Note: the PDK is modified. The flow below ran on ASAP7 with modified .lib files, in which the cells' delays, pin capacitances and power were randomly rescaled. The results are therefore not those of the original ASAP7. The other PDK files (.lef, .gds, wire RC) are unchanged.

--- src/rtl/mux_port.sv ---
// ---------------------------------------------------------------------------
// mux_port
//
// Memory-mapped serial port for a small CPU bus. The block occupies two
// addresses: a status register at BASE_ADDR and a data register at
// BASE_ADDR+1. Bytes written to the data register are queued in a small TX
// FIFO and serialized onto txd as 8N1 frames. Frames arriving on rxd are
// deserialized into a one-byte holding register read from the data address.
//
// Status byte layout:
//   bit0 rxReady       - holding register contains an unread byte
//   bit1 txNotFull     - TX FIFO can accept another byte
//   bit2 txIdle        - TX FIFO empty and serializer idle
//   bit3 overrun       - a received byte replaced an unread one
//   bit4 framingError  - a frame ended with a low stop bit
//   bit5 txOverflow    - a write was dropped because the FIFO was full
//   bit7:6             - always zero
//
// Ports:
//   clock       in   single clock, rising edge
//   reset       in   asynchronous, active-high reset
//   addressBus  in   16-bit CPU address
//   writeEnBus  in   CPU write strobe
//   readEnBus   in   CPU read strobe
//   dataOutBus  in   8-bit CPU write data
//   dataInBus   out  8-bit read data, combinational from address and state
//   selected    out  high when addressBus hits either register
//   txd         out  serial transmit line, idle high
//   rxd         in   serial receive line, asynchronous to clock
//
// Parameters:
//   BASE_ADDR     address of the status register
//   CLKS_PER_BIT  clocks per serial bit (even, >= 4)
//   TX_DEPTH      TX FIFO entries (power of 2, >= 2)
// ---------------------------------------------------------------------------
module mux_port #(
  parameter logic [15:0] BASE_ADDR    = 16'hF200,
  parameter int          CLKS_PER_BIT = 16,
  parameter int          TX_DEPTH     = 4
) (
  input  logic        clock,
  input  logic        reset,
  input  logic [15:0] addressBus,
  input  logic        writeEnBus,
  input  logic        readEnBus,
  input  logic [7:0]  dataOutBus,
  output logic [7:0]  dataInBus,
  output logic        selected,
  output logic        txd,
  input  logic        rxd
);

  localparam logic [15:0] DATA_ADDR = BASE_ADDR + 16'd1;
  localparam int PTR_W = $clog2(TX_DEPTH);
  localparam int CNT_W = $clog2(CLKS_PER_BIT);
  localparam logic [PTR_W:0]   PTR_ONE   = (PTR_W + 1)'(1);
  localparam logic [CNT_W-1:0] CNT_ONE   = CNT_W'(1);
  localparam logic [CNT_W-1:0] BIT_LAST  = CNT_W'(CLKS_PER_BIT - 1);
  localparam logic [CNT_W-1:0] HALF_LAST = CNT_W'(CLKS_PER_BIT / 2 - 1);

  typedef enum logic [1:0] {TX_IDLE, TX_START, TX_DATA, TX_STOP} txState_t;
  typedef enum logic [1:0] {RX_IDLE, RX_START, RX_DATA, RX_STOP} rxState_t;

  // Address decode and qualified bus strobes
  logic w_selStatus;
  logic w_selData;
  logic w_push;
  logic w_overflow;
  logic w_readData;
  logic w_readStatus;

  // TX FIFO
  logic [7:0]     r_fifoMem [TX_DEPTH];
  logic [PTR_W:0] r_wrPtr;
  logic [PTR_W:0] r_rdPtr;
  logic           w_fifoEmpty;
  logic           w_fifoFull;
  logic [7:0]     w_fifoHead;
  logic           w_pop;

  // TX serializer
  txState_t         r_txState;
  logic [CNT_W-1:0] r_txCnt;
  logic [2:0]       r_txBitIdx;
  logic [7:0]       r_txShift;
  logic             r_txd;
  logic             w_txBitEnd;

  // RX synchronizer and deserializer
  logic             r_rxMeta;
  logic             r_rxSync;
  logic             r_rxPrev;
  logic             w_rxFall;
  rxState_t         r_rxState;
  logic [CNT_W-1:0] r_rxCnt;
  logic [2:0]       r_rxBitIdx;
  logic [7:0]       r_rxShift;
  logic             w_rxBitEnd;
  logic             w_rxStopSample;
  logic             w_rxLoad;
  logic             w_rxFrameErr;

  // Status and holding registers
  logic [7:0] r_rxData;
  logic       r_rxReady;
  logic       r_overrun;
  logic       r_framingError;
  logic       r_txOverflow;
  logic       w_txIdle;
  logic [7:0] w_status;
  logic [7:0] w_readMux;

  assign w_selStatus  = (addressBus == BASE_ADDR);
  assign w_selData    = (addressBus == DATA_ADDR);
  assign selected     = w_selStatus | w_selData;

  assign w_push       = writeEnBus & w_selData & ~w_fifoFull;
  assign w_overflow   = writeEnBus & w_selData & w_fifoFull;
  assign w_readData   = readEnBus & w_selData;
  assign w_readStatus = readEnBus & w_selStatus;

  // The extra pointer MSB separates "full" (MSBs differ, rest equal) from
  // "empty" (pointers identical).
  assign w_fifoEmpty = (r_wrPtr == r_rdPtr);
  assign w_fifoFull  = (r_wrPtr[PTR_W] != r_rdPtr[PTR_W]) &&
                       (r_wrPtr[PTR_W-1:0] == r_rdPtr[PTR_W-1:0]);
  assign w_fifoHead  = r_fifoMem[r_rdPtr[PTR_W-1:0]];

  assign w_txBitEnd = (r_txCnt == BIT_LAST);
  // A new frame is pulled either from idle or straight out of the stop bit,
  // which is what makes back-to-back frames gapless.
  assign w_pop = ~w_fifoEmpty &&
                 ((r_txState == TX_IDLE) || ((r_txState == TX_STOP) && w_txBitEnd));

  // FIFO storage; contents need no reset because the pointers define validity.
  always_ff @(posedge clock) begin
    if (w_push) begin
      r_fifoMem[r_wrPtr[PTR_W-1:0]] <= dataOutBus;
    end
  end

  // FIFO pointers; fullness used for the push decision is the pre-edge value,
  // so a pop on the same edge does not make room for the write.
  always_ff @(posedge clock or posedge reset) begin
    if (reset) begin
      r_wrPtr <= '0;
      r_rdPtr <= '0;
    end else begin
      if (w_push) begin
        r_wrPtr <= r_wrPtr + PTR_ONE;
      end
      if (w_pop) begin
        r_rdPtr <= r_rdPtr + PTR_ONE;
      end
    end
  end

  // TX serializer: start bit, 8 data bits LSB first, stop bit, each held for
  // CLKS_PER_BIT clocks. txd is registered so it changes only on clock edges.
  always_ff @(posedge clock or posedge reset) begin
    if (reset) begin
      r_txState  <= TX_IDLE;
      r_txCnt    <= '0;
      r_txBitIdx <= 3'd0;
      r_txShift  <= 8'h00;
      r_txd      <= 1'b1;
    end else begin
      case (r_txState)
        TX_IDLE: begin
          r_txCnt <= '0;
          if (w_pop) begin
            r_txState <= TX_START;
            r_txShift <= w_fifoHead;
            r_txd     <= 1'b0;
          end
        end
        TX_START: begin
          if (w_txBitEnd) begin
            r_txCnt    <= '0;
            r_txBitIdx <= 3'd0;
            r_txState  <= TX_DATA;
            r_txd      <= r_txShift[0];
          end else begin
            r_txCnt <= r_txCnt + CNT_ONE;
          end
        end
        TX_DATA: begin
          if (w_txBitEnd) begin
            r_txCnt <= '0;
            if (r_txBitIdx == 3'd7) begin
              r_txState <= TX_STOP;
              r_txd     <= 1'b1;
            end else begin
              r_txBitIdx <= r_txBitIdx + 3'd1;
              r_txShift  <= {1'b0, r_txShift[7:1]};
              r_txd      <= r_txShift[1];
            end
          end else begin
            r_txCnt <= r_txCnt + CNT_ONE;
          end
        end
        TX_STOP: begin
          if (w_txBitEnd) begin
            r_txCnt <= '0;
            if (w_pop) begin
              r_txState <= TX_START;
              r_txShift <= w_fifoHead;
              r_txd     <= 1'b0;
            end else begin
              r_txState <= TX_IDLE;
            end
          end else begin
            r_txCnt <= r_txCnt + CNT_ONE;
          end
        end
        default: begin
          r_txState <= TX_IDLE;
          r_txd     <= 1'b1;
        end
      endcase
    end
  end

  assign txd = r_txd;

  // Two-flop synchronizer for rxd, plus one more flop holding the previous
  // synchronized value for falling-edge detection. All reset to line idle.
  always_ff @(posedge clock or posedge reset) begin
    if (reset) begin
      r_rxMeta <= 1'b1;
      r_rxSync <= 1'b1;
      r_rxPrev <= 1'b1;
    end else begin
      r_rxMeta <= rxd;
      r_rxSync <= r_rxMeta;
      r_rxPrev <= r_rxSync;
    end
  end

  assign w_rxFall       = r_rxPrev & ~r_rxSync;
  assign w_rxBitEnd     = (r_rxCnt == BIT_LAST);
  assign w_rxStopSample = (r_rxState == RX_STOP) && w_rxBitEnd;
  assign w_rxLoad       = w_rxStopSample & r_rxSync;
  assign w_rxFrameErr   = w_rxStopSample & ~r_rxSync;

  // RX deserializer: the start bit is checked at its middle, after which
  // every sample lands one full bit later, i.e. near each bit's centre.
  always_ff @(posedge clock or posedge reset) begin
    if (reset) begin
      r_rxState  <= RX_IDLE;
      r_rxCnt    <= '0;
      r_rxBitIdx <= 3'd0;
      r_rxShift  <= 8'h00;
    end else begin
      case (r_rxState)
        RX_IDLE: begin
          r_rxCnt <= '0;
          if (w_rxFall) begin
            r_rxState <= RX_START;
          end
        end
        RX_START: begin
          if (r_rxCnt == HALF_LAST) begin
            r_rxCnt <= '0;
            if (r_rxSync) begin
              r_rxState <= RX_IDLE;
            end else begin
              r_rxState  <= RX_DATA;
              r_rxBitIdx <= 3'd0;
            end
          end else begin
            r_rxCnt <= r_rxCnt + CNT_ONE;
          end
        end
        RX_DATA: begin
          if (w_rxBitEnd) begin
            r_rxCnt   <= '0;
            r_rxShift <= {r_rxSync, r_rxShift[7:1]};
            if (r_rxBitIdx == 3'd7) begin
              r_rxState <= RX_STOP;
            end else begin
              r_rxBitIdx <= r_rxBitIdx + 3'd1;
            end
          end else begin
            r_rxCnt <= r_rxCnt + CNT_ONE;
          end
        end
        RX_STOP: begin
          if (w_rxBitEnd) begin
            r_rxCnt   <= '0;
            r_rxState <= RX_IDLE;
          end else begin
            r_rxCnt <= r_rxCnt + CNT_ONE;
          end
        end
        default: begin
          r_rxState <= RX_IDLE;
        end
      endcase
    end
  end

  // Holding register and sticky flags. Set conditions take priority over
  // clears on the same edge; a data read that coincides with a new byte
  // keeps rxReady and does not count as an overrun.
  always_ff @(posedge clock or posedge reset) begin
    if (reset) begin
      r_rxData       <= 8'h00;
      r_rxReady      <= 1'b0;
      r_overrun      <= 1'b0;
      r_framingError <= 1'b0;
      r_txOverflow   <= 1'b0;
    end else begin
      if (w_rxLoad) begin
        r_rxData <= r_rxShift;
      end

      if (w_rxLoad) begin
        r_rxReady <= 1'b1;
      end else if (w_readData) begin
        r_rxReady <= 1'b0;
      end

      if (w_rxLoad && r_rxReady && !w_readData) begin
        r_overrun <= 1'b1;
      end else if (w_readStatus) begin
        r_overrun <= 1'b0;
      end

      if (w_rxFrameErr) begin
        r_framingError <= 1'b1;
      end else if (w_readStatus) begin
        r_framingError <= 1'b0;
      end

      if (w_overflow) begin
        r_txOverflow <= 1'b1;
      end else if (w_readStatus) begin
        r_txOverflow <= 1'b0;
      end
    end
  end

  assign w_txIdle = w_fifoEmpty && (r_txState == TX_IDLE);
  assign w_status = {2'b00, r_txOverflow, r_framingError, r_overrun,
                     w_txIdle, ~w_fifoFull, r_rxReady};

  // Read mux: unselected addresses return zero so the CPU can OR buses.
  always_comb begin
    w_readMux = 8'h00;
    if (w_selStatus) begin
      w_readMux = w_status;
    end else if (w_selData) begin
      w_readMux = r_rxData;
    end
  end

  assign dataInBus = w_readMux;

endmodule

--- config.mk ---
export PLATFORM = asap7
export DESIGN_NAME = mux_port
export DESIGN_NICKNAME = d
export VERILOG_FILES = /design/src/rtl/mux_port.sv
export SDC_FILE = /design/constraint.sdc
export NUM_CORES = 1
export LEC_CHECK = 0
export ABC_AREA = 1
export BUFFER_PORTS_ARGS = -buffer_cell BUFx2_ASAP7_75t_R
export CAP_MARGIN = 5
export CORE_MARGIN = 1.2
export CORE_UTILIZATION = 24
export CORNER = TC
export CTS_BUF_LIST = BUFx8_ASAP7_75t_R
export CTS_CLUSTER_DIAMETER = 8
export DETAILED_ROUTE_END_ITERATION = 8
export PLACE_DENSITY_LB_ADDON = 0.08
export REMOVE_ABC_BUFFERS = 1
export SLEW_MARGIN = 20
export SYNTH_ARGS = -nofsm -noshare
export SYNTH_HDL_FRONTEND = slang
export SYNTH_SLANG_ARGS = --single-unit
export TC_NLDM_LIB_FILES = /design/modified/asap7sc7p5t_AO_RVT_TT_nldm_211120.lib /design/modified/asap7sc7p5t_INVBUF_RVT_TT_nldm_220122.lib /design/modified/asap7sc7p5t_OA_RVT_TT_nldm_211120.lib /design/modified/asap7sc7p5t_SIMPLE_RVT_TT_nldm_211120.lib /design/modified/asap7sc7p5t_SEQ_RVT_TT_nldm_220123.lib
--- constraint.sdc ---
# times in ps, capacitances in fF
create_clock -name clock -period 600 [get_ports clock]
set_clock_uncertainty 10 [all_clocks]
set_input_delay 60 -clock clock [delete_from_list [all_inputs] [get_ports clock]]
set_output_delay 60 -clock clock [all_outputs]
set_load 1 [all_outputs]
--- asap7_excerpts/config.mk ---
# Some lines of asap7/config.mk
# The design's config.mk overrides what is set with ?=.
export DONT_USE_CELLS          = *x1p*_ASAP7* *xp*_ASAP7*
export DONT_USE_CELLS          += SDF* ICG*
export IO_PLACER_H             ?= M4
export IO_PLACER_V             ?= M5
export MIN_ROUTING_LAYER       ?= M2
export MIN_CLK_ROUTING_LAYER   ?= M4
export MAX_ROUTING_LAYER       ?= M7
--- asap7_excerpts/tech.lef ---
# Some lines of asap7/lef/asap7_tech_1x_201209.lef
LAYER M1
  TYPE ROUTING ;
  DIRECTION VERTICAL ;
  PITCH 0.036 ;
  WIDTH 0.018 ;
END M1
LAYER M2
  TYPE ROUTING ;
  DIRECTION HORIZONTAL ;
  WIDTH 0.018 ;
  PITCH 0.045 0.036 ;
END M2
LAYER M3
  TYPE ROUTING ;
  DIRECTION VERTICAL ;
  PITCH 0.036 ;
  WIDTH 0.018 ;
END M3
LAYER M4
  TYPE ROUTING ;
  DIRECTION HORIZONTAL ;
  PITCH 0.048 ;
  WIDTH 0.024 ;
END M4
LAYER M5
  TYPE ROUTING ;
  DIRECTION VERTICAL ;
  PITCH 0.048 ;
  WIDTH 0.024 ;
END M5
LAYER M6
  TYPE ROUTING ;
  DIRECTION HORIZONTAL ;
  PITCH 0.064 ;
  WIDTH 0.032 ;
END M6
LAYER M7
  TYPE ROUTING ;
  DIRECTION VERTICAL ;
  PITCH 0.064 ;
  WIDTH 0.032 ;
  TYPE ROUTING ;
  DIRECTION VERTICAL ;
END M7
# Some lines of asap7/lef/asap7sc7p5t_28_R_1x_220121a.lef
SITE asap7sc7p5t
  CLASS CORE ;
  SIZE 0.054 BY 0.270 ;
END asap7sc7p5t
--- asap7_excerpts/setRC.tcl ---
# Some lines of asap7/setRC.tcl
# kohm/um and fF/um, for estimates until the routed wires are extracted.
set_layer_rc -layer M2 -resistance 4.62311E-02 -capacitance 1.84542E-01
set_layer_rc -layer M3 -resistance 3.63251E-02 -capacitance 1.53955E-01
set_layer_rc -layer M4 -resistance 2.03083E-02 -capacitance 1.89434E-01
set_layer_rc -layer M5 -resistance 1.93005E-02 -capacitance 1.71593E-01
set_layer_rc -layer M6 -resistance 1.18619E-02 -capacitance 1.76146E-01
set_layer_rc -layer M7 -resistance 1.25311E-02 -capacitance 1.47030E-01
set_wire_rc -signal -resistance 3.23151E-02 -capacitance 1.73323E-01
set_wire_rc -clock -resistance 5.13971E-02 -capacitance 1.44549E-01
--- asap7_excerpts/modified/cells.lib ---
/* Modified .lib (not the original ASAP7 values) */
/* Excerpt of the modified library that the flow read. Cells: for some kinds of gate, the type with
   the most total area after synthesis of the first run. It also covers part of the worst setup path
   after synthesis of the first run. Delay tables are given for some arcs of that path, cut to the
   rows and columns near its slews and loads. Where several tables fit an arc's edges, the slowest
   sets its delay; tables that set no delay on this path are left out. The other tables are samples,
   cut to their first index points. Units and nominal conditions, the same in each file, are given
   once. Everything else is left out. */
/* /design/modified/asap7sc7p5t_AO_RVT_TT_nldm_211120.lib (modified) */
library (asap7sc7p5t_AO_RVT_TT_nldm_211120) {
  delay_model : table_lookup;
  capacitive_load_unit (1,ff);
  leakage_power_unit : "1pW";
  time_unit : "1ps";
  voltage_unit : "1V";
  nom_voltage : 0.7;
  lu_table_template (delay_template_7x7_x1) {
    variable_1 : input_net_transition;
    variable_2 : total_output_net_capacitance;
  }
  cell (AO21x1_ASAP7_75t_R) {
    area : 0.08748;
    leakage_power () {
      value : 154.093;
    }
    pin (Y) {
      direction : output;
      function : "(A1 * A2) + (B)";
      timing () {
        related_pin : "A1";
        timing_sense : positive_unate;
        timing_type : combinational;
        cell_rise (delay_template_7x7_x1) {
          index_1 ("5, 10, 20");
          index_2 ("0.72, 1.44, 2.88");
          values ( \
            "25.9159, 31.0025, 40.2454", \
            "27.6379, 32.7221, 41.9565", \
            "30.8011, 35.8906, 45.1439" \
          );
        }
      }
    }
    pin (A1) {
      direction : input;
      capacitance : 0.683911;
    }
    pin (A2) {
      direction : input;
      capacitance : 0.701125;
    }
    pin (B) {
      direction : input;
      capacitance : 0.702007;
    }
  }
}
/* /design/modified/asap7sc7p5t_INVBUF_RVT_TT_nldm_220122.lib (modified) */
library (asap7sc7p5t_INVBUF_RVT_TT_nldm_211120) {
  lu_table_template (delay_template_7x7_x1) {
    variable_1 : input_net_transition;
    variable_2 : total_output_net_capacitance;
  }
  cell (BUFx6f_ASAP7_75t_R) {
    area : 0.1458;
    leakage_power () {
      value : 511.59;
    }
    pin (Y) {
      direction : output;
      function : "A";
      timing () {
        related_pin : "A";
        timing_sense : positive_unate;
        timing_type : combinational;
        cell_rise (delay_template_7x7_x1) {
          index_1 ("80, 160");
          index_2 ("11.52, 23.04");
          values ( \
            "67.3158, 81.2975", \
            "83.8005, 97.8287" \
          );
        }
      }
    }
    pin (A) {
      direction : input;
      capacitance : 1.56373;
    }
  }
  cell (INVx1_ASAP7_75t_R) {
    area : 0.04374;
    leakage_power () {
      value : 39.3923;
    }
    pin (Y) {
      direction : output;
      function : "!A";
    }
    pin (A) {
      direction : input;
      capacitance : 0.824504;
    }
  }
  cell (INVx5_ASAP7_75t_R) {
    area : 0.10206;
    pin (Y) {
      direction : output;
      function : "!A";
      timing () {
        related_pin : "A";
        timing_sense : negative_unate;
        timing_type : combinational;
        cell_fall (delay_template_7x7_x1) {
          index_1 ("20, 40, 80");
          index_2 ("2.88, 5.76");
          values ( \
            "12.5087, 16.5477", \
            "16.3008, 21.9539", \
            "21.0564, 28.8267" \
          );
        }
      }
    }
    pin (A) {
      direction : input;
      capacitance : 3.86696;
    }
  }
}
/* /design/modified/asap7sc7p5t_OA_RVT_TT_nldm_211120.lib (modified) */
library (asap7sc7p5t_OA_RVT_TT_nldm_211120) {
  lu_table_template (delay_template_7x7_x1) {
    variable_1 : input_net_transition;
    variable_2 : total_output_net_capacitance;
  }
  power_lut_template (power_template_7x7_x1) {
    variable_1 : input_transition_time;
    variable_2 : total_output_net_capacitance;
  }
  cell (OAI21x1_ASAP7_75t_R) {
    area : 0.11664;
    leakage_power () {
      value : 124.676;
    }
    pin (Y) {
      direction : output;
      function : "(!A1 * !A2) + (!B)";
      timing () {
        related_pin : "A2";
        timing_sense : negative_unate;
        timing_type : combinational;
        cell_fall (delay_template_7x7_x1) {
          index_1 ("40, 80, 160");
          index_2 ("0.72, 1.44");
          values ( \
            "19.1245, 23.0328", \
            "24.3478, 29.5782", \
            "30.83, 37.8098" \
          );
        }
      }
      internal_power () {
        related_pin : "B";
        when : "(!A1 * A2)";
        rise_power (power_template_7x7_x1) {
          index_1 ("5, 10, 20");
          index_2 ("0.72, 1.44, 2.88");
          values ( \
            "0.363817, 0.367725, 0.374004", \
            "0.35322, 0.360297, 0.362869", \
            "0.348615, 0.350683, 0.358842" \
          );
        }
      }
    }
    pin (A1) {
      direction : input;
      capacitance : 1.27926;
    }
    pin (A2) {
      direction : input;
      capacitance : 1.09537;
    }
    pin (B) {
      direction : input;
      capacitance : 1.43829;
    }
  }
}
/* /design/modified/asap7sc7p5t_SIMPLE_RVT_TT_nldm_211120.lib (modified) */
library (asap7sc7p5t_SIMPLE_RVT_TT_nldm_211120) {
  lu_table_template (delay_template_7x7_x1) {
    variable_1 : input_net_transition;
    variable_2 : total_output_net_capacitance;
  }
  power_lut_template (power_template_7x7_x1) {
    variable_1 : input_transition_time;
    variable_2 : total_output_net_capacitance;
  }
  cell (AND2x2_ASAP7_75t_R) {
    area : 0.08748;
    leakage_power () {
      value : 139.301;
    }
    pin (Y) {
      direction : output;
      function : "(A * B)";
    }
    pin (A) {
      direction : input;
      capacitance : 0.536492;
    }
    pin (B) {
      direction : input;
      capacitance : 0.584217;
    }
  }
  cell (AND2x6_ASAP7_75t_R) {
    area : 0.17496;
    pin (Y) {
      direction : output;
      function : "(A * B)";
      timing () {
        related_pin : "B";
        timing_sense : positive_unate;
        timing_type : combinational;
        cell_rise (delay_template_7x7_x1) {
          index_1 ("20, 40");
          index_2 ("5.76, 11.52");
          values ( \
            "49.7654, 58.0071", \
            "59.7286, 67.9421" \
          );
        }
      }
    }
    pin (A) {
      direction : input;
      capacitance : 1.13561;
    }
    pin (B) {
      direction : input;
      capacitance : 1.09459;
    }
  }
  cell (NAND2x1_ASAP7_75t_R) {
    area : 0.08748;
    leakage_power () {
      value : 105.833;
    }
    pin (Y) {
      direction : output;
      function : "(!A) + (!B)";
      internal_power () {
        related_pin : "B";
        rise_power (power_template_7x7_x1) {
          index_1 ("5, 10, 20");
          index_2 ("0.72, 1.44");
          values ( \
            "0.232674, 0.24193", \
            "0.22352, 0.230772", \
            "0.214465, 0.219983" \
          );
        }
      }
    }
    pin (A) {
      direction : input;
      capacitance : 1.14861;
    }
    pin (B) {
      direction : input;
      capacitance : 1.14878;
    }
  }
  cell (NAND2x2_ASAP7_75t_R) {
    area : 0.1458;
    pin (Y) {
      direction : output;
      function : "(!A) + (!B)";
      timing () {
        related_pin : "A";
        timing_sense : negative_unate;
        timing_type : combinational;
        cell_rise (delay_template_7x7_x1) {
          index_1 ("10, 20, 40");
          index_2 ("11.52, 23.04");
          values ( \
            "44.0282, 75.1771", \
            "49.0246, 80.2301", \
            "59.4576, 90.2538" \
          );
        }
      }
    }
    pin (A) {
      direction : input;
      capacitance : 2.22958;
    }
    pin (B) {
      direction : input;
      capacitance : 2.36584;
    }
  }
  cell (NOR2x1_ASAP7_75t_R) {
    area : 0.08748;
    leakage_power () {
      value : 55.8027;
    }
    pin (Y) {
      direction : output;
      function : "(!A * !B)";
    }
    pin (A) {
      direction : input;
      capacitance : 1.26171;
    }
    pin (B) {
      direction : input;
      capacitance : 1.28165;
    }
  }
  cell (NOR2x2_ASAP7_75t_R) {
    area : 0.1458;
    pin (Y) {
      direction : output;
      function : "(!A * !B)";
      timing () {
        related_pin : "B";
        timing_sense : negative_unate;
        timing_type : combinational;
        cell_rise (delay_template_7x7_x1) {
          index_1 ("20, 40, 80");
          index_2 ("1.44, 2.88");
          values ( \
            "14.0439, 18.0913", \
            "17.8797, 23.1601", \
            "22.7259, 29.9805" \
          );
        }
      }
    }
    pin (A) {
      direction : input;
      capacitance : 2.4328;
    }
    pin (B) {
      direction : input;
      capacitance : 2.58405;
    }
  }
  cell (OR2x2_ASAP7_75t_R) {
    area : 0.08748;
    leakage_power () {
      value : 180.223;
    }
    pin (Y) {
      direction : output;
      function : "(A) + (B)";
      timing () {
        related_pin : "A";
        timing_sense : positive_unate;
        timing_type : combinational;
        cell_rise (delay_template_7x7_x1) {
          index_1 ("5, 10");
          index_2 ("1.44, 2.88, 5.76");
          values ( \
            "29.5304, 34.915, 44.5475", \
            "32.3461, 37.7562, 47.393" \
          );
        }
      }
    }
    pin (A) {
      direction : input;
      capacitance : 0.694202;
    }
    pin (B) {
      direction : input;
      capacitance : 0.713447;
    }
  }
  cell (TIEHIx1_ASAP7_75t_R) {
    area : 0.04374;
    leakage_power () {
      value : 1.02589;
    }
    pin (H) {
      direction : output;
      function : "1";
    }
  }
  cell (XOR2x2_ASAP7_75t_R) {
    area : 0.16038;
    leakage_power () {
      value : 299.119;
    }
    pin (Y) {
      direction : output;
      function : "(A * !B) + (!A * B)";
      timing () {
        related_pin : "B";
        timing_sense : positive_unate;
        timing_type : combinational;
        when : "!A";
        cell_fall (delay_template_7x7_x1) {
          index_1 ("20, 40");
          index_2 ("1.44, 2.88, 5.76");
          values ( \
            "46.9662, 52.5765, 61.7323", \
            "54.5606, 60.1891, 69.3634" \
          );
        }
      }
    }
    pin (A) {
      direction : input;
      capacitance : 1.28917;
    }
    pin (B) {
      direction : input;
      capacitance : 1.36084;
    }
  }
}
/* /design/modified/asap7sc7p5t_SEQ_RVT_TT_nldm_220123.lib (modified) */
library (asap7sc7p5t_SEQ_RVT_TT_nldm_220123) {
  lu_table_template (delay_template_7x7) {
    variable_1 : input_net_transition;
    variable_2 : total_output_net_capacitance;
  }
  power_lut_template (passive_power_template_7x1) {
    variable_1 : input_transition_time;
  }
  cell (DFFASRHQNx1_ASAP7_75t_R) {
    area : 0.37908;
    leakage_power () {
      value : 369.35;
    }
    pin (QN) {
      direction : output;
      function : "IQN";
      timing () {
        related_pin : "CLK";
        timing_sense : non_unate;
        timing_type : rising_edge;
        cell_fall (delay_template_7x7) {
          index_1 ("5, 10");
          index_2 ("1.44, 2.88");
          values ( \
            "72.6663, 84.0201", \
            "74.8224, 86.1818" \
          );
        }
      }
    }
    pin (CLK) {
      direction : input;
      capacitance : 0.435125;
      internal_power () {
        when : "(!D * !RESETN * !SETN * !QN)";
        rise_power (passive_power_template_7x1) {
          index_1 ("5, 10");
          values ( \
            "0.242983, 0.240338" \
          );
        }
      }
    }
    pin (D) {
      direction : input;
      capacitance : 0.527978;
    }
    pin (RESETN) {
      direction : input;
      capacitance : 0.695403;
    }
    pin (SETN) {
      direction : input;
      capacitance : 1.01468;
    }
    ff (IQN,IQNN) {
      clear : "!SETN";
      clocked_on : "CLK";
      next_state : "!D";
      preset : "!RESETN";
    }
  }
}
The following results are with the modified .lib, not the original.
* Word level (Yosys, flattened, before mapping)
Memory sizes are Yosys's and may differ from the RTL's. Index checks and enable logic that the tools add are counted.
Operators by class: $add $sub $neg 6, eq/ne operators 29, multiplexer cells 49, bitwise logic cells 12, reduce and logical (&&, ||, !) cells 27
Operators with widths (count):
- two-way mux 8 bit | 6
- equality test 16 bit, second input constant | 2
- != test 2 bit, second input constant | 13
- one-hot mux 8 bit (3 select lines) | 1
- two-way mux 2 bit | 11
- two-way mux 3 bit | 7
- one-hot mux 2 bit (4 select lines) | 2
- AND reduction 5 bit | 3
- two-way mux 1 bit | 14
- adder 3 x 1 -> 3 bit, second input constant | 4
- two-way mux 4 bit | 3
- one-hot mux 3 bit (2 select lines) | 2
- one-hot mux 4 bit (3 select lines) | 1
- nonzero test 2 bit | 6
- adder 4 x 1 -> 4 bit, second input constant | 2
- AND 1 bit | 8
- equality test 2 bit, second input constant | 4
- equality test 4 bit, second input constant | 2
- one-hot mux 4 bit (2 select lines) | 1
- AND reduction 4 bit | 2
- logical AND 1 bit | 7
- equality test 3 bit, second input constant | 2
- equality test 2 x 1 -> 1 bit, second input constant | 2
- equality test 4 x 3 -> 1 bit, second input constant | 1
- 14 further kinds | 17
Word-level totals: register bits 56, bits in writable memories 32, output and inout port bits 10, memories kept 1
Memories:
- r_fifoMem | depth 4, width 8, read ports 1, clocked after memory_dff 0, wr ports 1, RTL line 73 | logic [7:0] r_fifoMem [TX_DEPTH];

* Logic depth before layout (Yosys ltp)
Gate-level depths: netlist of the first run.
depth after elaboration 7, mapped depth 10, mapped depth without buffers 10

* Worst setup path after synthesis of the first run
No wires, ideal clock.
kind reg-to-reg, from reg r_wrPtr[0], to mem r_fifoMem[0][1], data arrival time 438.5 ps, slack 125.8 ps, cell stages (with the launch flop) 10, buffers on the path 2, period minus slack after synthesis 474.2 ps, path through DFFASRHQNx1 -> BUFx6f -> XOR2x2 -> NOR2x2 -> AND2x6 -> INVx5 -> NAND2x2 -> BUFx6f -> OAI21x1 -> NAND2x1
On the way: cells in the longest elaborated chain, start to end 6
RTL lines:
- start, declared | RTL line 74 | logic [PTR_W:0] r_wrPtr;
- start signal, assigned | RTL line 150 | r_wrPtr <= r_wrPtr + PTR_ONE;
- equality test 2 bit | RTL line 126 | (r_wrPtr[PTR_W-1:0] == r_rdPtr[PTR_W-1:0]);
- logical AND 1 bit | RTL line 125 | assign w_fifoFull = (r_wrPtr[PTR_W] != r_rdPtr[PTR_W]) &&
- inverter 1 bit | RTL line 117 | assign w_push = writeEnBus & w_selData & ~w_fifoFull;
- AND 1 bit | RTL line 117
- two-way mux 1 bit | RTL line 137 | if (w_push) begin
- two-way mux 1 bit (not written as such) | RTL line 138 | r_fifoMem[r_wrPtr[PTR_W-1:0]] <= dataOutBus;
- end, declared | RTL line 73
Several ways; a longest one is shown, not always the timed one.

* Worst setup path after layout of the first run
from reg r_wrPtr[1], to out dataInBus[2]
On the way: cells in the longest elaborated chain, start to end 3
RTL lines:
- equality test 3 bit | RTL line 124 | assign w_fifoEmpty = (r_wrPtr == r_rdPtr);
- logical AND 1 bit | RTL line 344 | assign w_txIdle = w_fifoEmpty && (r_txState == TX_IDLE);
- two-way mux 8 bit | RTL line 351 | if (w_selStatus) begin
- end, declared | RTL line 47 | output logic [7:0] dataInBus,
No other way between the ends.

* Use of the excerpt's cells after synthesis of the first run
Cells by type:
- DFFASRHQNx1 | count 56, area 21.228 sq um
- NAND2x1 | count 97, area 8.486 sq um
- OAI21x1 | count 60, area 6.998 sq um
- NOR2x1 | count 68, area 5.949 sq um
- INVx1 | count 82, area 3.587 sq um
- AO21x1 | count 28, area 2.449 sq um
- XOR2x2 | count 7, area 1.123 sq um
- AND2x2 | count 11, area 0.962 sq um
- NAND2x2 | count 6, area 0.875 sq um
- BUFx6f | count 5, area 0.729 sq um
- NOR2x2 | count 3, area 0.437 sq um
- AND2x6 | count 1, area 0.175 sq um
- OR2x2 | count 2, area 0.175 sq um
- INVx5 | count 1, area 0.102 sq um
- TIEHIx1 | count 1, area 0.044 sq um
- other types (15) | count 112, area 18.692 sq um
- all cells | count 540, area 72.011 sq um

* Worst setup path after synthesis of the first run, arc by arc
No wires, ideal clock.
Start of the path: kind reg-to-reg, clock arrival at the launching flip-flop 0.0 ps
Arcs:
- DFFASRHQNx1 | timing arc CLK to QN, edge in and out rise to fall, slew at the input 0.0 ps, load 1.56 fF, arc delay 71.5 ps
- BUFx6f | timing arc A to Y, edge in and out fall to fall, slew at the input 35.8 ps, load 8.94 fF, arc delay 53.3 ps
- XOR2x2 | timing arc B to Y, edge in and out fall to fall, slew at the input 27.3 ps, load 2.57 fF, arc delay 54.2 ps
- NOR2x2 | timing arc B to Y, edge in and out fall to rise, slew at the input 25.9 ps, load 2.24 fF, arc delay 17.6 ps
- AND2x6 | timing arc B to Y, edge in and out rise to rise, slew at the input 21.3 ps, load 11.44 fF, arc delay 58.5 ps
- INVx5 | timing arc A to Y, edge in and out rise to fall, slew at the input 40.9 ps, load 3.27 fF, arc delay 17.2 ps
- NAND2x2 | timing arc A to Y, edge in and out fall to rise, slew at the input 18.7 ps, load 12.43 fF, arc delay 50.9 ps
- BUFx6f | timing arc A to Y, edge in and out rise to rise, slew at the input 84.0 ps, load 12.64 fF, arc delay 69.5 ps
- OAI21x1 | timing arc A2 to Y, edge in and out rise to fall, slew at the input 43.1 ps, load 1.11 fF, arc delay 21.7 ps
- NAND2x1 | timing arc A to Y, edge in and out fall to rise, slew at the input 30.7 ps, load 0.53 fF, arc delay 24.2 ps
At the end point: data arrival time 438.5 ps, required time 564.3 ps, slack 125.8 ps

The following results are with the modified .lib, not the original.
==> results of run 1 <==
[layer usage]
| layer | track usage | up-vias | routed length, um |
|---|---|---|---|
| M6 | 0 | 0 | 0 |
| M5 | 0.00981 | 0 | 18 |
| M4 | 0.0127 | 17 | 65 |
| M2 | 0.120 | 2563 | 710 |
| M3 | 0.0932 | 116 | 685 |
| M7 | 0 | - | 0 |
| M1 | - | 1860 | - |
[state kept, by name, summed over array words and instances, names as in the netlist, 3 cells and up]
| register | flops |
|---|---|
| r_rxBitIdx | 3 |
| r_rxShift | 8 |
| r_txCnt | 4 |
| r_rdPtr | 3 |
| r_rxData | 8 |
| r_txShift | 8 |
| r_rxCnt | 4 |
| r_wrPtr | 3 |
| r_txBitIdx | 3 |
| r_fifoMem | 32 |
[cell type report]
class | count | area, um^2
multi-input combinational | 353 | 36.2
inverter | 86 | 3.88
sequential | 88 | 30.6
clock buffer | 9 | 1.57
fill | 1392 | 210
tie | 56 | 2.45
tap | 126 | 3.67
timing repair buffer | 57 | 4.40
clock inverter | 7 | 0.510
[worst register-to-register path: cells and delay by family (launching register included)]
| family | cells | stage delay (ps) |
|---|---|---|
| flip-flops | 1 | 94 |
| buffers and inverters | 1 | 42 |
| AND/OR/NAND/NOR | 8 | 336 |
[worst max path at each step]
stage,from,to,slack (ps),depth (start not counted)
6_report,r_wrPtr[1]$_DFFE_PP0P_,dataInBus[2],34,6
5_1_grt,r_wrPtr[1]$_DFFE_PP0P_,dataInBus[2],12,6
4_1_cts,r_wrPtr[1]$_DFFE_PP0P_,dataInBus[2],23,6
3_5_place_dp,r_txCnt[0]$_DFF_PP0_,r_rdPtr[1]$_DFFE_PP0P_,95,9
3_3_place_gp,r_txCnt[0]$_DFF_PP0_,r_rdPtr[1]$_DFFE_PP0P_,100,9
2_1_floorplan,r_rdPtr[0]$_DFFE_PP0P_,r_wrPtr[0]$_DFFE_PP0P_,46,6
[placed cells by master (no fill, tap or decap), drive strengths merged]
cell,Yosys,final
AOI21,17,17
AND4,1,1
NAND2,103,103
XOR2,7,7
TIEHI,1,56
AND2,13,13
OR2,2,2
AND3,9,9
BUF,12,66
DFFHQN,32,32
AO21,28,28
NAND3,4,4
OAI22,12,12
NOR3,7,7
OA21,13,13
OR3,2,2
XNOR2,2,2
AO22,2,2
NOR2,71,71
INV,86,93
DFFASRHQN,56,56
OAI21,60,60
[through the flow]
stage	worst slack, ps	power [mW]	cell area, um^2	hold slack, ps	instances
2_1_floorplan	46.0	0.182	73.1	37.0	583
3_3_place_gp	100	0.194	80.5	54.7	756
3_5_place_dp	95.3	0.194	80.5	55.6	756
4_1_cts	23.0	0.350	83.3	2.69	782
5_1_grt	12.4	0.358	83.3	5.20	782
6_report	33.9	0.346	83.3	4.63	782
[power by group through the flow]
stage          registers, mW  logic [mW]  clock network [mW]
3_3_place_gp           0.138      0.0557                   0
2_1_floorplan          0.138      0.0448                   0
6_report               0.133      0.0572               0.155
3_5_place_dp           0.138      0.0559                   0
5_1_grt                0.134      0.0604               0.164
4_1_cts                0.133      0.0578               0.159
[cells by family after synthesis]
| logic type | count (synthesis) | share of synthesized area |
|---|---|---|
| AND/OR/NAND/NOR | 212 | 0.278 |
| XOR/XNOR | 9 | 0.0200 |
| flip-flops | 88 | 0.424 |
| AO/OA/AOI/OAI | 132 | 0.205 |
| buffers and inverters | 98 | 0.0717 |
| other | 1 | 0.000607 |
==> flow_summary.json, run 1 <==
{
  "coreArea_um2": 293,
  "critPathBufInv": 1,
  "die_h_um": 19.7,
  "pwr-share-comb": 0.165,
  "grt_start_max_net_pins": 30,
  "crit_chain": "XOR2x2, NOR2x2, NAND2x1, OR2x2, OAI22x1, BUFx2",
  "initial_core_util": 0.246,
  "hpwl_mm": 1.10,
  "grt_overflow": 0,
  "cts_made_buffers": 9,
  "postCtsSetupRepairBufs": 0,
  "synthTopCellsByCount": "97 x NAND2x1, 82 x INVx1, 68 x NOR2x1",
  "internal_power_uw": 238,
  "hp-start": "dataOutBus[6]",
  "setup.worst_path.end_class": "output pin",
  "drt-vias-per-instance": 5.83,
  "routed_wl_mm": 1.48,
  "clkPwrFrac": 0.450,
  "clk_path_buf_depth": 2,
  "cp-start-kind": "register",
  "leakage_nw": 72.9,
  "holdPathEnd": "r_fifoMem[2][6]$_DFFE_PP_",
  "finalHoldViolations": 0,
  "wl_per_cell_um": 1.89,
  "yosys.area.top_type": "DFFASRHQNx1",
  "ys_ff_latch": 88,
  "switching_share": 0.310,
  "place_congestion": 0.529,
  "slowest_stage": "DFFASRHQNx1",
  "required_ps": 530,
  "final_core_utilization": 0.284,
  "max_cap_violations": 0,
  "maxSlewHeadroom": 0.345,
  "cts_resized": 0,
  "ant_nets": 0,
  "power.net_switching_uw": 107,
  "drive_gt1_frac": 0.188,
  "synthMostInstantiatedCell": "NAND2x1",
  "hold_path_class": "in2reg",
  "synth_area_um2": 72.0,
  "avgSynthCellArea_um2": 0.133,
  "route.detailed.drc": 0,
  "die_w_um": 19.7,
  "num_vias": 4556,
  "ys_seq_area_frac": 0.424,
  "grt_pass1_wl_mm": 2.35,
  "ff2ff_path_depth": 9,
  "rsz0062_at_grt": "false",
  "finalNetCount": 680,
  "yosys_warnings": 1,
  "finalSetupViolCount": 0,
  "cts.sinks": 88,
  "ir_drop_v": 0.00122,
  "r2r-end": "r_rdPtr[1]$_DFFE_PP0P_",
  "hold_path_depth": 3,
  "io_buffers": 38,
  "cp_max_fo": 4,
  "num_io_pins": 39,
  "arrival_ps": 496,
  "firstDrtPassIters": 2,
  "yosysTopAreaCellShare": 0.295,
  "synth_top_flop_cell": "DFFASRHQNx1",
  "clk_pin_slew_ps": 32,
  "gr-usage-all-layers": 0.0483,
  "status": "finished clean",
  "cts_tree": "done",
  "cp_top_family": "simple AND/OR/NAND/NOR gates",
  "postSynth.asyncResetShare": 0.636,
  "die-area_um2": 389,
  "rows": 63,
  "power_frac_seq": 0.385,
  "syn_inst": 540,
  "synthDistinctLibCells": 30,
  "area_growth_pct": 15.7,
  "cts_htree_levels": 3,
  "grt_pass1_vias": 4381,
  "root_buffer": "BUFx8",
  "min_period_ps": 566,
  "clock_latency_ps": 110,
  "powerDensity_nw_per_um2": 4150,
  "path_class": "reg2out",
  "r2r_slack_ps": 93,
  "synthTopCellsByArea": "DFFASRHQNx1 29%, DFFHQNx1 13%, NAND2x1 12%, OAI21x1 9.7%, NOR2x1 8.3%",
  "diodes": 0,
  "crit-reg2reg-launch": "r_txCnt[0]$_DFF_PP0_",
  "max_freq_ghz": 1.77,
  "cpPeakStageDelay_ps": 113,
  "drt-initial-drc-count": 31,
  "max_slew.worst_pin.slew_ps": 210,
  "drv_slew": 0,
  "hold_buffers": 10,
  "min_period_over_period": 0.943,
  "setup_tns_ps": 0
}
Power figures use the tool's default switching activity.
==> run 2, diff against run 1 <==
- PLACE_DENSITY_LB_ADDON: 0.08 -> 0.2
The following results are with the modified .lib, not the original.
==> run 2 against run 1 <==
Against the previous run:
- highest routed layer unchanged
- total power rose by 1.1%
- first-iteration DRC count rose to 4.2 times the previous value
- setup slack improved by 4.1 ps
- flip-flop and latch count unchanged
- design area up 0.47%
==> flow_summary.json, run 2 (synthesis results as in run 1) <==
{
  "status": "finished clean",
  "grt_start_max_net_pins": 37,
  "setup_tns_ps": 0,
  "drv_slew": 0,
  "crit_cells": 6,
  "cp_max_fo": 4,
  "initial_core_util": 0.246,
  "io_buffers": 38,
  "min_period_ps": 562,
  "crit_chain": "XOR2x2, NOR2x2, NAND2x1, OR2x2, OAI22x1, BUFx2",
  "ir_drop_v": 0.00193,
  "place_congestion": 0.531,
  "ant_nets": 0,
  "routed_wl_mm": 1.37,
  "drt-initial-drc-count": 130,
  "drt-vias-per-instance": 5.89,
  "cts_htree_levels": 3,
  "cts.sinks": 88,
  "coreArea_um2": 293,
  "area_growth_pct": 16.2,
  "diodes": 0,
  "hold_path_depth": 3,
  "setup.worst_path.end_class": "output pin",
  "firstDrtPassIters": 2,
  "max_slew.worst_pin.slew_ps": 200,
  "hpwl_mm": 1.04,
  "arrival_ps": 492,
  "grt_pass1_vias": 4397,
  "rsz0062_at_grt": "false",
  "final_core_utilization": 0.286,
  "num_vias": 4624,
  "fillCellCount": 1350,
  "gr-usage-all-layers": 0.0445,
  "critPathBufInv": 1,
  "maxSlewHeadroom": 0.375,
  "slowest_stage": "DFFASRHQNx1",
  "cp_top_family": "simple AND/OR/NAND/NOR gates",
  "max_freq_ghz": 1.78,
  "hold_path_class": "in2reg",
  "grt_overflow": 0,
  "clk_path_buf_depth": 2,
  "wl_per_cell_um": 1.75,
  "clock_latency_ps": 107,
  "die-area_um2": 389,
  "required_ps": 530,
  "clk_pin_slew_ps": 33,
  "rows": 63,
  "min_period_over_period": 0.937,
  "finalHoldViolations": 0,
  "die_w_um": 19.7,
  "grt_pass1_wl_mm": 2.21,
  "num_io_pins": 39,
  "power_uw": 350,
  "layout_common_cells": "97 x NAND2x1, 82 x INVx1, 68 x NOR2x1, 60 x OAI21x1",
  "die_h_um": 19.7,
  "drive_gt1_frac": 0.191,
  "root_buffer": "BUFx8",
  "finalSetupViolCount": 0,
  "leakage_nw": 73.5,
  "final_common_cell": "NAND2x1",
  "cp-start-kind": "register",
  "path_class": "reg2out",
  "route.detailed.drc": 0,
  "ff2ff_path_depth": 9,
  "cts_tree": "done",
  "cts_made_buffers": 9,
  "finalNetCount": 683,
  "cpPeakStageDelay_ps": 113,
  "r2r_slack_ps": 95,
  "max_cap_violations": 0,
  "largest_reg_flops": 32,
  "powerDensity_nw_per_um2": 4180
}
==> run 2: changes by cell type in the layout (fill, tap and decap cells not counted) <==
cell,delta
INVx2,+1
INVx3,-2
BUFx8,+1
BUFx3,+1
BUFx2,+1
BUFx6f,+1
==> run 2: through the flow <==
step	std cells	setup WS, ps	hold WS (ps)	area [um^2]
after CTS	782	28.7	2.15	83.3
after floorplan	583	46.0	37.0	73.1
after global placement	756	102	54.3	80.4
final	785	38.0	6.94	83.7
after global routing	785	15.1	1.77	83.7
after detailed placement	756	94.3	54.0	80.4
==> run 2: worst register-to-register path: cells and delay by family (launching register included) <==
kind	cells	stage delay [ps]
and+or+nand+nor	8	338
buffers and inverters	1	42
DFF	1	93
==> run 2: where the power goes <==
| part | leakage [nW] | total [mW] | switching, mW | internal (mW) |
|---|---|---|---|---|
| registers | 20.0 | 0.133 | 0.00712 | 0.126 |
| logic | 50.2 | 0.0579 | 0.0312 | 0.0267 |
| clock network | 3.32 | 0.159 | 0.0652 | 0.0934 |
==> run 2: cell type report <==
cell class	instances	area, um^2	share of cell area
sequential	88	30.6	0.365
timing repair buffer	60	4.71	0.0563
tie	56	2.45	0.0293
clock inverter	6	0.423	0.00505
multi-input combinational	353	36.2	0.433
tap	126	3.67	0.0439
clock buffer	10	1.75	0.0209
inverter	86	3.88	0.0463
==> run 2: final timing paths <==
kind | from | to
hold reg to reg | r_rxMeta$_DFF_PP1_ | r_rxSync$_DFF_PP1_
min in group asynchronous | reset | r_txBitIdx[1]$_DFFE_PP0P_
max in group asynchronous | reset | r_rxSync$_DFF_PP1_
hold / removal | dataOutBus[2] | r_fifoMem[3][2]$_DFFE_PP_
setup reg to reg | r_txCnt[0]$_DFF_PP0_ | r_rdPtr[1]$_DFFE_PP0P_
setup / recovery | r_wrPtr[1]$_DFFE_PP0P_ | dataInBus[2]
==> run 2: routing by layer <==
layer / part of all wire / global-route usage / wire length, um
M5: 0.015 / 0.0104 / 21
M7: 0 / 0 / 0
M3: 0.46 / 0.0837 / 630
M2: 0.47 / 0.111 / 647
M6: 0 / 0 / 0
M4: 0.052 / 0.0123 / 71
==> run 2: repair_timing <==
| item | in CTS | in global routing |
|---|---|---|
| setup buffers | 0 | 0 |
| resized for setup | 0 | 0 |
| hold buffers | 10 | 1 |
| endpoints found under the hold margin | 27 | 3 |
